===== src/rtl/uart_ctrl_pkg.sv =====
// Shared register map, STATUS bit positions and FSM state types for the UART FIFO controller.
// Imported by the controller top and its FIFO sub-module.
package uart_ctrl_pkg;

  localparam logic [1:0] ADDR_DATA    = 2'd0;
  localparam logic [1:0] ADDR_STATUS  = 2'd1;
  localparam logic [1:0] ADDR_BAUD_LO = 2'd2;
  localparam logic [1:0] ADDR_BAUD_HI = 2'd3;

  localparam int ST_TX_EMPTY = 0;
  localparam int ST_TX_FULL  = 1;
  localparam int ST_RX_EMPTY = 2;
  localparam int ST_RX_FULL  = 3;
  localparam int ST_TX_BUSY  = 4;
  localparam int ST_TX_OVF   = 5;

  typedef enum logic [1:0] {
    T_IDLE,
    T_WAIT,
    T_RELEASE
  } tx_state_t;

  typedef enum logic {
    R_IDLE,
    R_ACK
  } rx_state_t;

endpackage


===== src/rtl/uart_fifo_ctrl_sync_fifo.sv =====
// Single-clock FIFO with combinational head; zero-latency dout, push ignored when full, pop ignored when empty.
// A full FIFO refuses a push even if a pop lands in the same cycle.
module sync_fifo #(
  parameter int WIDTH = 8,
  parameter int DEPTH = 4
) (
  input  logic             clk,
  input  logic             rst,
  input  logic             push,
  input  logic             pop,
  input  logic [WIDTH-1:0] din,
  output logic [WIDTH-1:0] dout,
  output logic             empty,
  output logic             full
);

  localparam int AW = (DEPTH > 1) ? $clog2(DEPTH) : 1;

  logic [WIDTH-1:0] mem_q [DEPTH];
  logic [WIDTH-1:0] mem_d [DEPTH];
  logic [AW-1:0]    wr_ptr_q, wr_ptr_d;
  logic [AW-1:0]    rd_ptr_q, rd_ptr_d;
  logic [AW:0]      count_q, count_d;
  logic             do_push, do_pop;

  assign empty   = (count_q == '0);
  assign full    = (count_q == (AW+1)'(DEPTH));
  assign dout    = mem_q[rd_ptr_q];
  assign do_push = push && !full;
  assign do_pop  = pop && !empty;

  // Pointers are exactly AW bits, so power-of-two DEPTH wraps for free.
  always_comb begin
    mem_d    = mem_q;
    wr_ptr_d = wr_ptr_q;
    rd_ptr_d = rd_ptr_q;
    count_d  = count_q;
    if (do_push) begin
      mem_d[wr_ptr_q] = din;
      wr_ptr_d        = wr_ptr_q + 1'b1;
    end
    if (do_pop) begin
      rd_ptr_d = rd_ptr_q + 1'b1;
    end
    case ({do_push, do_pop})
      2'b10:   count_d = count_q + 1'b1;
      2'b01:   count_d = count_q - 1'b1;
      default: count_d = count_q;
    endcase
  end

  always_ff @(posedge clk or posedge rst) begin
    if (rst) begin
      for (int i = 0; i < DEPTH; i++) begin
        mem_q[i] <= '0;
      end
      wr_ptr_q <= '0;
      rd_ptr_q <= '0;
      count_q  <= '0;
    end else begin
      mem_q    <= mem_d;
      wr_ptr_q <= wr_ptr_d;
      rd_ptr_q <= rd_ptr_d;
      count_q  <= count_d;
    end
  end

endmodule


===== src/rtl/uart_fifo_ctrl.sv =====
// CPU register front-end for the UART engine: TX/RX byte FIFOs, start/done and available/clear handshakes, baud divisor.
// DATA write launches one cycle after it lands; RX is flow-controlled by withholding rx_clear while the RX FIFO is full.
module uart_fifo_ctrl
  import uart_ctrl_pkg::*;
#(
  parameter int          DEPTH      = 4,
  parameter logic [11:0] RESET_BAUD = 12'd51
) (
  input  logic        clk,
  input  logic        rst,
  input  logic [1:0]  addr,
  input  logic        wr_en,
  input  logic        rd_en,
  input  logic [7:0]  wdata,
  output logic [7:0]  rdata,
  output logic        irq,
  output logic        start_tx,
  output logic [7:0]  tx_value,
  input  logic        tx_done,
  input  logic        rx_available,
  input  logic [7:0]  rx_value,
  output logic        rx_clear,
  output logic [11:0] uart_baud_counter
);

  tx_state_t   tx_state_q, tx_state_d;
  rx_state_t   rx_state_q, rx_state_d;
  logic        start_tx_q, start_tx_d;
  logic [7:0]  tx_value_q, tx_value_d;
  logic        rx_clear_q, rx_clear_d;
  logic        tx_overflow_q, tx_overflow_d;
  logic [11:0] baud_q, baud_d;

  logic       wr_data, wr_status, wr_baud_lo, wr_baud_hi, rd_data;
  logic       tx_pop, rx_push;
  logic [7:0] tx_head, rx_head;
  logic       tx_empty, tx_full, rx_empty, rx_full;
  logic [7:0] status;

  assign wr_data    = wr_en && (addr == ADDR_DATA);
  assign wr_status  = wr_en && (addr == ADDR_STATUS);
  assign wr_baud_lo = wr_en && (addr == ADDR_BAUD_LO);
  assign wr_baud_hi = wr_en && (addr == ADDR_BAUD_HI);
  assign rd_data    = rd_en && (addr == ADDR_DATA);

  sync_fifo #(.WIDTH(8), .DEPTH(DEPTH)) u_tx_fifo (
    .clk   (clk),
    .rst   (rst),
    .push  (wr_data),
    .pop   (tx_pop),
    .din   (wdata),
    .dout  (tx_head),
    .empty (tx_empty),
    .full  (tx_full)
  );

  sync_fifo #(.WIDTH(8), .DEPTH(DEPTH)) u_rx_fifo (
    .clk   (clk),
    .rst   (rst),
    .push  (rx_push),
    .pop   (rd_data),
    .din   (rx_value),
    .dout  (rx_head),
    .empty (rx_empty),
    .full  (rx_full)
  );

  // The byte leaves the FIFO at launch, so tx_empty can read 1 while it is still on the wire.
  always_comb begin
    tx_state_d = tx_state_q;
    start_tx_d = start_tx_q;
    tx_value_d = tx_value_q;
    tx_pop     = 1'b0;
    case (tx_state_q)
      T_IDLE: begin
        if (!tx_empty) begin
          tx_value_d = tx_head;
          tx_pop     = 1'b1;
          start_tx_d = 1'b1;
          tx_state_d = T_WAIT;
        end
      end
      T_WAIT: begin
        if (tx_done) begin
          start_tx_d = 1'b0;
          tx_state_d = T_RELEASE;
        end
      end
      T_RELEASE: begin
        if (!tx_done) begin
          tx_state_d = T_IDLE;
        end
      end
      default: tx_state_d = T_IDLE;
    endcase
  end

  // A full RX FIFO simply withholds the acknowledge; the engine keeps presenting its byte.
  always_comb begin
    rx_state_d = rx_state_q;
    rx_clear_d = rx_clear_q;
    rx_push    = 1'b0;
    case (rx_state_q)
      R_IDLE: begin
        if (rx_available && !rx_full) begin
          rx_push    = 1'b1;
          rx_clear_d = 1'b1;
          rx_state_d = R_ACK;
        end
      end
      R_ACK: begin
        if (!rx_available) begin
          rx_clear_d = 1'b0;
          rx_state_d = R_IDLE;
        end
      end
      default: rx_state_d = R_IDLE;
    endcase
  end

  // Set is evaluated after clear so a simultaneous overflow is never lost.
  always_comb begin
    tx_overflow_d = tx_overflow_q;
    if (wr_status && wdata[ST_TX_OVF]) begin
      tx_overflow_d = 1'b0;
    end
    if (wr_data && tx_full) begin
      tx_overflow_d = 1'b1;
    end
  end

  always_comb begin
    baud_d = baud_q;
    if (wr_baud_lo) begin
      baud_d[7:0] = wdata;
    end
    if (wr_baud_hi) begin
      baud_d[11:8] = wdata[3:0];
    end
  end

  always_comb begin
    status              = '0;
    status[ST_TX_EMPTY] = tx_empty;
    status[ST_TX_FULL]  = tx_full;
    status[ST_RX_EMPTY] = rx_empty;
    status[ST_RX_FULL]  = rx_full;
    status[ST_TX_BUSY]  = (tx_state_q != T_IDLE);
    status[ST_TX_OVF]   = tx_overflow_q;
  end

  always_comb begin
    rdata = '0;
    case (addr)
      ADDR_DATA:    rdata = rx_empty ? 8'h00 : rx_head;
      ADDR_STATUS:  rdata = status;
      ADDR_BAUD_LO: rdata = baud_q[7:0];
      ADDR_BAUD_HI: rdata = {4'h0, baud_q[11:8]};
      default:      rdata = '0;
    endcase
  end

  assign irq               = !rx_empty;
  assign start_tx          = start_tx_q;
  assign tx_value          = tx_value_q;
  assign rx_clear          = rx_clear_q;
  assign uart_baud_counter = baud_q;

  always_ff @(posedge clk or posedge rst) begin
    if (rst) begin
      tx_state_q    <= T_IDLE;
      rx_state_q    <= R_IDLE;
      start_tx_q    <= 1'b0;
      tx_value_q    <= '0;
      rx_clear_q    <= 1'b0;
      tx_overflow_q <= 1'b0;
      baud_q        <= RESET_BAUD;
    end else begin
      tx_state_q    <= tx_state_d;
      rx_state_q    <= rx_state_d;
      start_tx_q    <= start_tx_d;
      tx_value_q    <= tx_value_d;
      rx_clear_q    <= rx_clear_d;
      tx_overflow_q <= tx_overflow_d;
      baud_q        <= baud_d;
    end
  end

endmodule


===== config.mk =====
export PLATFORM = asap7
export DESIGN_NAME = uart_fifo_ctrl
export DESIGN_NICKNAME = d
export VERILOG_FILES = /design/src/rtl/uart_ctrl_pkg.sv /design/src/rtl/uart_fifo_ctrl_sync_fifo.sv /design/src/rtl/uart_fifo_ctrl.sv
export SDC_FILE = /design/constraint.sdc
export NUM_CORES = 1
export LEC_CHECK = 0
export BUFFER_PORTS_ARGS = -buffer_cell BUFx2_ASAP7_75t_R
export CORE_MARGIN = 0.75
export CORE_UTILIZATION = 55
export CORNER = BC
export DETAILED_ROUTE_END_ITERATION = 10
export PLACE_DENSITY = 0.73
export SLEW_MARGIN = 15
export SYNTH_ARGS = -nofsm -noshare
export SYNTH_HDL_FRONTEND = slang
export SYNTH_SLANG_ARGS = --single-unit

===== constraint.sdc =====
# times in ps, capacitances in fF
create_clock -name clk -period 410 [get_ports clk]
set_input_delay 102.5 -clock clk [delete_from_list [all_inputs] [get_ports clk]]
set_output_delay 102.5 -clock clk [all_outputs]
set_load 3 [all_outputs]

== Word-level counts from Yosys, hierarchy flattened ==
Cells that the tools add are included.
W data, S select, Z words.
Word-level totals
  register bits: 104
  input bits: 24
  output and inout port bits: 31
  logic and storage cells: 123
Operators by class
  $add $sub $neg: 8
  magnitude comparators: 6
  equality and inequality tests: 16
  mux-type cells: 34
  bitwise logic cells: 6
  reductions and logical operators: 31
Operators by type and width (count)
  $bwmux W32: 2
  $mux W8: 7
  $bmux W8 S2: 2
  $demux W8 S2: 2
  $pmux W8 S4: 1
  $logic_and A1 B1 Y1: 14
  $ge A3 B3 Y1 const B: 4
  $not A2 Y3: 4
  $pmux W3 S2: 2
  $mux W1: 11
  $eq A2 B2 Y1 const B: 5
  $ne A2 B2 Y1 const B: 5
  $reduce_bool A2 Y1: 5
  $add A2 B1 Y2 const B: 4
  $eq A2 B1 Y1 const B: 4
  $add A3 B1 Y3 const B: 2
  $eq A3 B3 Y1 const B: 2
  $logic_not A3 Y1: 2
  $lt A3 B1 Y1 const B: 2
  $mux W2: 3
  $pmux W1 S2: 3
  $pmux W2 S3: 1
  $reduce_and A3 Y1: 2
  $sub A3 B1 Y3 const B: 2
  other kinds (4): 10

== Logic depth before layout (Yosys ltp) ==
Gate-level depths: netlist of run 1.
  depth after elaboration: 8
  mapped depth: 7
  depth with buffers taken out: 4

== Hierarchy ==
Synthesis of run 1 repeated with hierarchy kept, for this count alone.
Unflattened totals
  cell total of the unflattened synthesis: 593
  area, all modules: 84.156 µm²
Modules (own cells, without submodules)
  sync_fifo: times used 2, cells each 213, area each 30.997 µm², sequential area each 14.784 µm²
  uart_fifo_ctrl: times used 1, cells each 167, area each 22.162 µm², sequential area each 9.856 µm²

== Worst setup path before layout of run 1 ==
OpenSTA, ideal clock, no wires.
  path type: input to output
  from: input port addr[1]
  to: output port rdata[4]
  arrival: 188.6 ps
  required time: 307.5 ps
  slack: 118.9 ps
  stages on the path: 5
  buffers on the path: 1
  cells stage by stage: BUFx6f NOR2x2 AND2x2 OA21x2 OR3x1
Between the ends
  cells in the longest elaborated chain, start to end: 2
  elaborated cells on any way between the ends: 5
  classes of those cells: eq/ne: 3; mux: 1; reduce/logical: 1
RTL lines
  start, declared: line uart_fifo_ctrl.sv:11  | input logic [1:0] addr,
  $eq A2 B2 Y1, or another cell as far along: line uart_fifo_ctrl.sv:154  | case (addr)
  $pmux W8 S4 (*): line uart_fifo_ctrl.sv:154
  end, declared: line uart_fifo_ctrl.sv:15  | output logic [7:0] rdata,
Every way passes the cells marked *; elsewhere a longest branch is shown, timed or not.

== Final worst setup path of run 1 ==
  from: register u_rx_fifo.rd_ptr_q[0]
  to: output port rdata[6]
Between the ends
  cells in the longest elaborated chain, start to end: 6
RTL lines
  start, declared: line uart_fifo_ctrl_sync_fifo.sv:22  | logic [AW-1:0] rd_ptr_q, rd_ptr_d;
  start signal, assigned: line uart_fifo_ctrl_sync_fifo.sv:63  | rd_ptr_q <= rd_ptr_d;
  $not A2 Y3 (implied by the code): line uart_fifo_ctrl_sync_fifo.sv:28  | assign dout = mem_q[rd_ptr_q];
  $bmux W8 S2: line uart_fifo_ctrl_sync_fifo.sv:28
  $mux W8 (implied by the code) (2 in series): line uart_fifo_ctrl_sync_fifo.sv:28
  $mux W8: line uart_fifo_ctrl.sv:155  | ADDR_DATA: rdata = rx_empty ? 8'h00 : rx_head;
  $pmux W8 S4: line uart_fifo_ctrl.sv:154
Every way passes these cells. The select of a mux whose other input is x is not followed.

==> flow_metrics.env, run 1 <==
export IMPL_status="finished clean"
export IMPL_post_cts_setup_buffers=0
export IMPL_utilization=0.618
export IMPL_die_area_sq_um=189
export IMPL_drc_errors=0
export IMPL_fp_dieH_microns=13.7
export IMPL_hold_buffers=0
export IMPL_worst_pin_slew_ps=203
export IMPL_route_m4_wl_microns=178
export IMPL_drt_wl_total_mm=1.59
export IMPL_crit_fanout=10
export IMPL_p_leak_nw=42.7
export IMPL_gp_congestion=0.564
export IMPL_cp_cell_sequence="INVx1 -> OA211x2 -> AO21x1 -> AO32x1 -> BUFx2"
export IMPL_start_kind="register"
export IMPL_insertion_delay_ps=49
export IMPL_rows=45
export IMPL_die_w_microns=13.7
export IMPL_rr_startpoint="u_tx_fifo.wr_ptr_q[0]"
export IMPL_path_class="reg -> out"
export IMPL_setup_tns_ps=0
export IMPL_cts_max_path_buffers=2
export IMPL_ant_nets=0
export IMPL_ys_types=32
export IMPL_period_needed_ps=353
export IMPL_finalPower_mw=1.90
export IMPL_ys_ff_latch=104
export IMPL_clkTransAtPathRegs_ps=20
export IMPL_end_kind="output pin"
export IMPL_drive_above_1_share=0.288
export IMPL_netlist_instances=584
export IMPL_max_freq_mhz=2830
export IMPL_place_hpwl_mm=1.16
export IMPL_grt_usage=0.106
export IMPL_initial_core_util=0.556
export IMPL_area_growth_pct=11.3
export IMPL_slowest_stage="DFFASRHQNx1"
export IMPL_cpPeakStageDelay_ps=68
export IMPL_reg2reg_depth=3
export IMPL_nFillCells=833
export IMPL_cap_viol_max_count=0
export IMPL_via_per_inst=7.13
export IMPL_syn_area_per_cell_sq_um=0.141
export IMPL_worst_r2r_endpoint="u_tx_fifo.mem_q[27]"
export IMPL_crit_arrival_ps=250
export IMPL_drt_iter0_markers=110
export IMPL_layout_common_cells="DFFASRHQNx1 (104), TIEHIx1 (104), INVx1 (96)"
export IMPL_nNetsFinal=740
export IMPL_fin_crit_sh=0.861
export IMPL_cts_resized=0
export IMPL_yosys_warnings=1
export IMPL_cts_sinks=104
export IMPL_port_buffers=54
export IMPL_wire_per_inst_microns=1.97
export IMPL_core_sq_um=148
export IMPL_drv_slew=0
export IMPL_grt_pass1_vias=5099
export IMPL_hold_depth=1
export IMPL_ys_async_sr_fraction=1.00
export IMPL_hold_viol_final=0
export IMPL_diodes=0
export IMPL_dr_wl_m3_microns=700
export IMPL_yosysSeqAreaShare=0.479
export IMPL_ioPinCount=55
export IMPL_rsz0062_at_grt="false"
export IMPL_setup_violations_final=0
export IMPL_hold_path_end="u_tx_fifo.mem_q[14]"
export IMPL_h_tree_depth=3
export IMPL_holdWs_ps=39.3
export IMPL_powerDensity_nw_per_um2=20700
export IMPL_r2r_slack_ps=158
export IMPL_tritoncts="done"
export IMPL_first_pass_iters=4
export IMPL_cts_root_buf="BUFx4"
export IMPL_hold_path_class="reg -> reg"
export IMPL_clock_skew_ps=3.61
export IMPL_grt_pass1_wl_mm=2.60
export IMPL_grt_max_degree=41
export IMPL_grt_ovfl_total=0
export IMPL_wl_m2_microns=680
export IMPL_vdd_ir_drop_max_mv=4.83
export IMPL_hp_start="u_tx_fifo.mem_q[14]"
export IMPL_dr_total_vias=5760
export IMPL_maxSlewHeadroom=0.366
export IMPL_synthesis_area_sq_um=82.4
export IMPL_crit_required_ps=308
export IMPL_cts_buffers=9
export IMPL_synth_top_flop_cell="DFFASRHQNx1"
worst max-delay path, delay by kind of cell, from the launching register on:
family	cells	cell delay (ps)
AOI/OAI and AO/OA	3	79
DFF	1	68
buffers and inverters	2	52
cells by family (layout without fill, tap and decap cells):
| family | count (synthesis) | after routing | synth area share |
|---|---|---|---|
| other | 1 | 104 | 0.000531 |
| XOR/XNOR | 14 | 14 | 0.0274 |
| flip-flops | 104 | 104 | 0.479 |
| AO/OA/AOI/OAI | 178 | 178 | 0.230 |
| AND/OR/NAND/NOR | 146 | 146 | 0.167 |
| buffers and inverters | 141 | 172 | 0.0968 |
synthesized netlist by cell type, types with 2 or more instances:
master,instances,area (sq um)
DFFASRHQNx1,104,39.4
INVx1,97,4.24
OA21x2,67,6.84
NAND2x1,52,4.55
AO21x1,38,3.32
OA211x2,37,4.32
BUFx2,28,2.04
AND4x1,27,2.76
AOI21x1,24,2.80
OR3x1,22,1.92
OR4x1,17,1.74
AND3x1,10,0.875
XNOR2x2,9,1.44
BUFx3,8,0.700
AND2x2,6,0.525
NOR2x1,6,0.525
BUFx6f,4,0.583
OAI21x1,4,0.467
XOR2x2,4,0.642
BUFx4f,3,0.350
OR2x2,3,0.262
AO221x1,2,0.292
AO32x1,2,0.233
OA22x2,2,0.292
cell type report:
cell class	count	area, sq um	area share
timing repair buffer	61	4.55	0.0496
multi-input combinational	338	34.9	0.381
clock buffer	12	1.24	0.0135
sequential	104	39.4	0.430
tap	90	2.62	0.0286
inverter	98	4.32	0.0471
clock inverter	1	0.0729	0.000795
tie	104	4.55	0.0496
per-stage QoR:
| stage | instance area [sq um] | std cells | setup slack [ps] |
|---|---|---|---|
| 2_1_floorplan | 86.9 | 687 | 32.4 |
| 3_3_place_gp | 90.4 | 795 | 74.1 |
| 3_5_place_dp | 90.4 | 795 | 72.9 |
| 4_1_cts | 91.7 | 808 | 60.9 |
| 5_1_grt | 91.7 | 808 | 47.9 |
| 6_report | 91.7 | 808 | 57.1 |
worst max-delay path by stage:
stage                                from              endpoint  cells after the start  slack [ps]
CTS                 u_rx_fifo.rd_ptr_q[0]              rdata[2]                      5          61
floorplan                             rst  uart_baud_counter[0]                      1          32
global route        u_rx_fifo.rd_ptr_q[0]              rdata[0]                      5          48
detailed placement                addr[0]              rdata[2]                      5          73
finish              u_rx_fifo.rd_ptr_q[0]              rdata[6]                      5          57
global placement                  addr[0]              rdata[2]                      5          74
per-layer routing:
layer	up-vias	GRT usage	part of all wire
M7	-	0	0
M6	0	0	0
M5	0	0.0293	0.021
M4	29	0.0247	0.11
M3	420	0.184	0.44
M2	3195	0.290	0.43
M1	2116	-	-
flip-flops by register name, indices dropped and copies added (netlist names):
signal,cells
rx_clear,1
u_tx_fifo.mem_q,32
u_rx_fifo.count_q,3
u_tx_fifo.count_q,3
u_rx_fifo.rd_ptr_q,2
tx_value,8
u_rx_fifo.mem_q,32
u_tx_fifo.rd_ptr_q,2
rx_state_q,1
tx_state_q,2
start_tx,1
u_rx_fifo.wr_ptr_q,2
tx_overflow_q,1
uart_baud_counter,12
u_tx_fifo.wr_ptr_q,2
report_power, final:
part	switching [mW]	total (mW)	internal (mW)
Combinational	0.417	0.887	0.470
Clock	0.116	0.187	0.0712
Sequential	0.175	0.824	0.649
No activity file was read; power rests on OpenSTA's default activity.
==> inputs of run 2 (changes only) <==
==> constraint.sdc (replaced) <==
# times in ps, capacitances in fF
create_clock -name clk -period 410 [get_ports clk]
set_input_delay 82 -clock clk [delete_from_list [all_inputs] [get_ports clk]]
set_output_delay 82 -clock clk [all_outputs]
set_load 3 [all_outputs]
==> run 2 against run 1 <==
Clock power rose by 18%. Critical path depth did not move. Utilization rose by 0.25 points. Sequential cell count did not move. Sequential power rose by 2%. Power rose by 1.7%. Count of clock-buffer cells in the layout fell by 2. Highest routed layer unchanged.
==> flow_metrics.env, run 2 (synthesis results as in run 1) <==
export IMPL_status="finished clean"
export IMPL_cts_max_path_buffers=2
export IMPL_cts_root_buf="BUFx4"
export IMPL_grt_ovfl_total=0
export IMPL_cp_common_cell="OA211x2"
export IMPL_wire_per_inst_microns=2.01
export IMPL_utilization=0.621
export IMPL_hp_start="u_tx_fifo.mem_q[15]"
export IMPL_rsz0062_at_grt="false"
export IMPL_finalPower_mw=1.93
export IMPL_hold_buffers=0
export IMPL_cap_viol_max_count=0
export IMPL_dr_total_vias=5805
export IMPL_die_area_sq_um=189
export IMPL_m3_usage=0.194
export IMPL_rr_startpoint="u_tx_fifo.wr_ptr_q[0]"
export IMPL_diodes=0
export IMPL_cts_resized=0
export IMPL_path_class="reg -> out"
export IMPL_hold_path_class="reg -> reg"
export IMPL_die_w_microns=13.7
export IMPL_grt_pass1_vias=5224
export IMPL_nNetsFinal=737
export IMPL_period_needed_ps=329
export IMPL_holdWs_ps=40.0
export IMPL_tritoncts="done"
export IMPL_cts_sinks=104
export IMPL_crit_required_ps=328
export IMPL_drc_errors=0
export IMPL_core_sq_um=148
export IMPL_initial_core_util=0.556
export IMPL_area_growth_pct=11.8
export IMPL_cp_top_family="compound AO/OA/AOI/OAI gates"
export IMPL_drt_wl_total_mm=1.63
export IMPL_nFillCells=845
export IMPL_cts_buffers=9
export IMPL_fin_crit_sh=0.803
export IMPL_grt_busiest_layer="M2"
export IMPL_ant_nets=0
export IMPL_layout_common_cells="DFFASRHQNx1 (104), TIEHIx1 (104), INVx1 (96)"
export IMPL_drive_above_1_share=0.288
export IMPL_crit_arrival_ps=247
export IMPL_first_pass_iters=3
export IMPL_insertion_delay_ps=53
export IMPL_grt_use_m2=0.290
export IMPL_fp_dieH_microns=13.7
export IMPL_end_kind="output pin"
export IMPL_drv_slew=0
export IMPL_grt_max_degree=57
export IMPL_vdd_ir_drop_max_mv=4.49
export IMPL_grt_pass1_wl_mm=2.62
export IMPL_place_hpwl_mm=1.17
export IMPL_cpPeakStageDelay_ps=67
export IMPL_multi_input_area_sq_um=34.9
export IMPL_hold_viol_final=0
export IMPL_setup_violations_final=0
export IMPL_p_leak_nw=42.9
export IMPL_clkTransAtPathRegs_ps=24
export IMPL_setup_worst_path_start="u_rx_fifo.rd_ptr_q[0]"
export IMPL_start_kind="register"
export IMPL_port_buffers=54
export IMPL_worst_pin_slew_ps=210
export IMPL_crit_fanout=10
export IMPL_clock_skew_ps=4.79
export IMPL_max_freq_mhz=3040
export IMPL_seqCellArea_sq_um=39.4
export IMPL_ioPinCount=55
export IMPL_slowest_stage="DFFASRHQNx1"
export IMPL_h_tree_depth=3
export IMPL_gp_congestion=0.556
export IMPL_drt_iter0_markers=196
export IMPL_post_cts_setup_buffers=0
export IMPL_maxSlewHeadroom=0.342
export IMPL_grt_usage=0.108
export IMPL_use_m4=0.0224
export IMPL_setup_tns_ps=0
export IMPL_powerDensity_nw_per_um2=21000
export IMPL_rows=45
export IMPL_critPathBufInv=2
export IMPL_cp_cell_sequence="INVx1 -> OA211x2 -> OA211x2 -> OA22x2 -> BUFx2"
export IMPL_via_per_inst=7.18
run 2: worst reg2reg max path: stages, from the launching register on:
cell and delay (ps):
DFFASRHQNx1 103, INVx1 56, OR3x1 59, AOI21x1 17
run 2: area by class of cell:
type,instances,share of cell area
sequential,104,0.428
multi-input combinational,338,0.379
tie,104,0.0494
inverter,98,0.0469
timing repair buffer,58,0.0466
tap,90,0.0285
clock buffer,10,0.0125
clock inverter,6,0.00855
run 2: report_power, final:
| group | internal (mW) | leakage [nW] | switching (mW) |
|---|---|---|---|
| Clock | 0.0808 | 1.37 | 0.139 |
| Combinational | 0.469 | 28.8 | 0.403 |
| Sequential | 0.649 | 12.7 | 0.190 |
| Total | 1.20 | 42.9 | 0.732 |
run 2: metal layers:
| metal | share of wire | vias to the layer above | routed length [microns] |
|---|---|---|---|
| M6 | 0 | 0 | 0 |
| M4 | 0.12 | 34 | 195 |
| M7 | 0 | - | 0 |
| M2 | 0.40 | 3257 | 656 |
| M5 | 0.017 | 0 | 28 |
| M1 | - | 2113 | - |
| M3 | 0.46 | 401 | 744 |
run 2: metrics by stage:
stage	area, sq um	instances	worst slack, ps
2_1_floorplan	86.9	687	52.9
3_3_place_gp	90.1	792	114
3_5_place_dp	90.1	792	112
4_1_cts	92.1	808	80.9
5_1_grt	92.1	808	70.7
6_report	92.1	808	80.6
run 2: worst paths after layout:
kind,to,slack [ps],cells past startpoint
max in group asynchronous,uart_baud_counter[9],247,3
worst max-delay path,rdata[2],81,5
worst min-delay path,u_tx_fifo.mem_q[15],40,1
min in group asynchronous,u_rx_fifo.wr_ptr_q[0],68,2
worst min register to register,u_tx_fifo.mem_q[15],40,1
worst max register to register,u_tx_fifo.mem_q[27],161,3
==> inputs of run 3 (changes only) <==
Settings changed: ABC_AREA set to 1.
Clock period 410 ps to 330 ps, I/O delays scaled along.
==> run 3 against run 2 <==
Synthesized cell count fell by 5.8%. Combinational power grew 38%. First-iteration DRC count is 33% lower. Setup slack lost 62 ps. Power rose by 26%. Critical path type unchanged.
==> flow_metrics.env, run 3 <==
export IMPL_grt_ovfl_total=0
export IMPL_final_common_cell="AO21x1"
export IMPL_place_hpwl_mm=1.09
export IMPL_r2r_slack_ps=89
export IMPL_ys_ff_latch=104
export IMPL_clock_skew_ps=3.51
export IMPL_core_sq_um=143
export IMPL_gp_congestion=0.559
export IMPL_vdd_ir_drop_max_mv=5.45
export IMPL_drv_slew=0
export IMPL_rows=44
export IMPL_die_w_microns=13.6
export IMPL_synthesis_area_sq_um=80.2
export IMPL_cts_max_path_buffers=2
export IMPL_synth_top_flop_cell="DFFASRHQNx1"
export IMPL_ys_types=29
export IMPL_diodes=0
export IMPL_end_kind="output pin"
export IMPL_layout_common_cells="AO21x1 (106), DFFASRHQNx1 (104), TIEHIx1 (104)"
export IMPL_hold_viol_final=0
export IMPL_h_tree_depth=3
export IMPL_drive_above_1_share=0.193
export IMPL_area_growth_pct=13.0
export IMPL_grt_pass1_wl_mm=2.39
export IMPL_ant_nets=0
export IMPL_crit_fanout=14
export IMPL_yosys_warnings=1
export IMPL_port_buffers=54
export IMPL_yosysMostFrequentCell="AO21x1"
export IMPL_period_needed_ps=311
export IMPL_cap_viol_max_count=0
export IMPL_die_area_sq_um=184
export IMPL_synthTopCellsByCount="AO21x1 (106), DFFASRHQNx1 (104), INVx1 (68)"
export IMPL_p_leak_nw=38.5
export IMPL_setup_tns_ps=0
export IMPL_netlist_instances=550
export IMPL_m3_usage=0.222
export IMPL_cts_resized=0
export IMPL_first_pass_iters=3
export IMPL_hold_path_class="in -> reg"
export IMPL_max_freq_mhz=3220
export IMPL_grt_pass1_vias=4956
export IMPL_synth_area_leaders="DFFASRHQNx1 (49%), AO21x1 (12%), OAI21x1 (7.9%)"
export IMPL_dr_total_vias=5285
export IMPL_setup_violations_final=0
export IMPL_wire_per_inst_microns=1.84
export IMPL_powerDensity_nw_per_um2=26700
export IMPL_final_cell_area_sq_um=90.6
export IMPL_drc_errors=0
export IMPL_grt_usage=0.104
export IMPL_clkTransAtPathRegs_ps=22
export IMPL_cts_sinks=104
export IMPL_syn_area_per_cell_sq_um=0.146
export IMPL_grt_max_degree=28
export IMPL_fp_dieH_microns=13.6
export IMPL_yosysSeqAreaShare=0.491
export IMPL_finalPower_mw=2.42
export IMPL_cts_root_buf="BUFx4"
export IMPL_drt_iter0_markers=131
export IMPL_place_area_sq_um=88.9
export IMPL_ioPinCount=55
export IMPL_grt_busiest_layer="M2"
export IMPL_crit_arrival_ps=245
export IMPL_via_per_inst=6.67
export IMPL_post_cts_setup_buffers=0
export IMPL_nNetsFinal=724
export IMPL_path_class="reg -> out"
export IMPL_rsz0062_at_grt="false"
export IMPL_drt_wl_total_mm=1.46
export IMPL_grt_use_m2=0.233
export IMPL_initial_core_util=0.561
export IMPL_use_m4=0.0196
export IMPL_status="finished clean"
export IMPL_cts_buffers=9
export IMPL_tritoncts="done"
export IMPL_insertion_delay_ps=49
export IMPL_worst_pin_slew_ps=119
export IMPL_start_kind="register"
export IMPL_utilization=0.633
export IMPL_ys_async_sr_fraction=1.00
export IMPL_fin_cells=792
export IMPL_crit_required_ps=264
export IMPL_synth_top_area_frac=0.491
export IMPL_maxSlewHeadroom=0.628
export IMPL_dp_cells=777
export IMPL_netlist_top_cell_by_area="DFFASRHQNx1"
export IMPL_fin_crit_sh=0.942
export IMPL_hold_buffers=0
## run 3: cell types whose count changed after synthesis, moves of 22 or more
cell,change
AO21x1,+68
NOR2x1,+56
OAI21x1,+50
OA21x2,-41
OA211x2,-36
INVx1,-29
AND4x1,-25
OR3x1,-22
## run 3: layout make-up
cell class                 instances  area, sq um
clock inverter                     2        0.160
inverter                          69         3.08
tie                              104         4.55
tap                               88         2.57
timing repair buffer              63         4.84
multi-input combinational        349         34.5
fill                             792         52.4
sequential                       104         39.4
clock buffer                      13         1.52
## run 3: path summary, 6_finish.rpt
| path | depth (start not counted) | end | from |
|---|---|---|---|
| max | 7 | rdata[4] | u_rx_fifo.rd_ptr_q[0] |
| min | 2 | rx_state_q | rx_available |
| max reg2reg | 7 | u_tx_fifo.mem_q[15] | u_tx_fifo.count_q[1] |
| min reg2reg | 1 | tx_value[7] | tx_value[7] |
| max in group asynchronous | 3 | uart_baud_counter[0] | rst |
| min in group asynchronous | 2 | u_rx_fifo.mem_q[20] | rst |
## run 3: metal layers
metal,share of wire,wire (microns),up-vias
M1,-,-,1990
M2,0.35,514,2958
M3,0.53,776,285
M4,0.080,117,52
M5,0.033,48,0
M6,0,0,0
M7,0,0,-
## run 3: cells by family (layout without fill, tap and decap cells)
group,after synthesis,after routing,share of synthesized area
AO/OA/AOI/OAI,208,208,0.260
XOR/XNOR,9,9,0.0180
buffers and inverters,96,147,0.0782
flip-flops,104,104,0.491
other,1,104,0.000545
AND/OR/NAND/NOR,132,132,0.151
## run 3: worst max-delay path: stages, from the launching register on
cell         delay (ps)
DFFASRHQNx1          42
BUFx3                22
INVx1                42
AO21x1               30
AO21x1               17
NAND2x1               8
AO21x1               14
BUFx2                17
## run 3: through the flow
stage	hold WS, ps	setup WS [ps]
after floorplan	35.9	103
after global placement	38.2	72.3
after detailed placement	38.3	67.6
after CTS	28.4	20.2
after global routing	27.4	11.3
final	30.1	19.1
## run 3: power breakdown
part	leakage [nW]	switching [mW]	total (mW)	internal, mW
Clock	1.30	0.153	0.266	0.114
Combinational	25.2	0.639	1.20	0.565
Sequential	12.0	0.167	0.953	0.786
Total	38.5	0.958	2.42	1.46
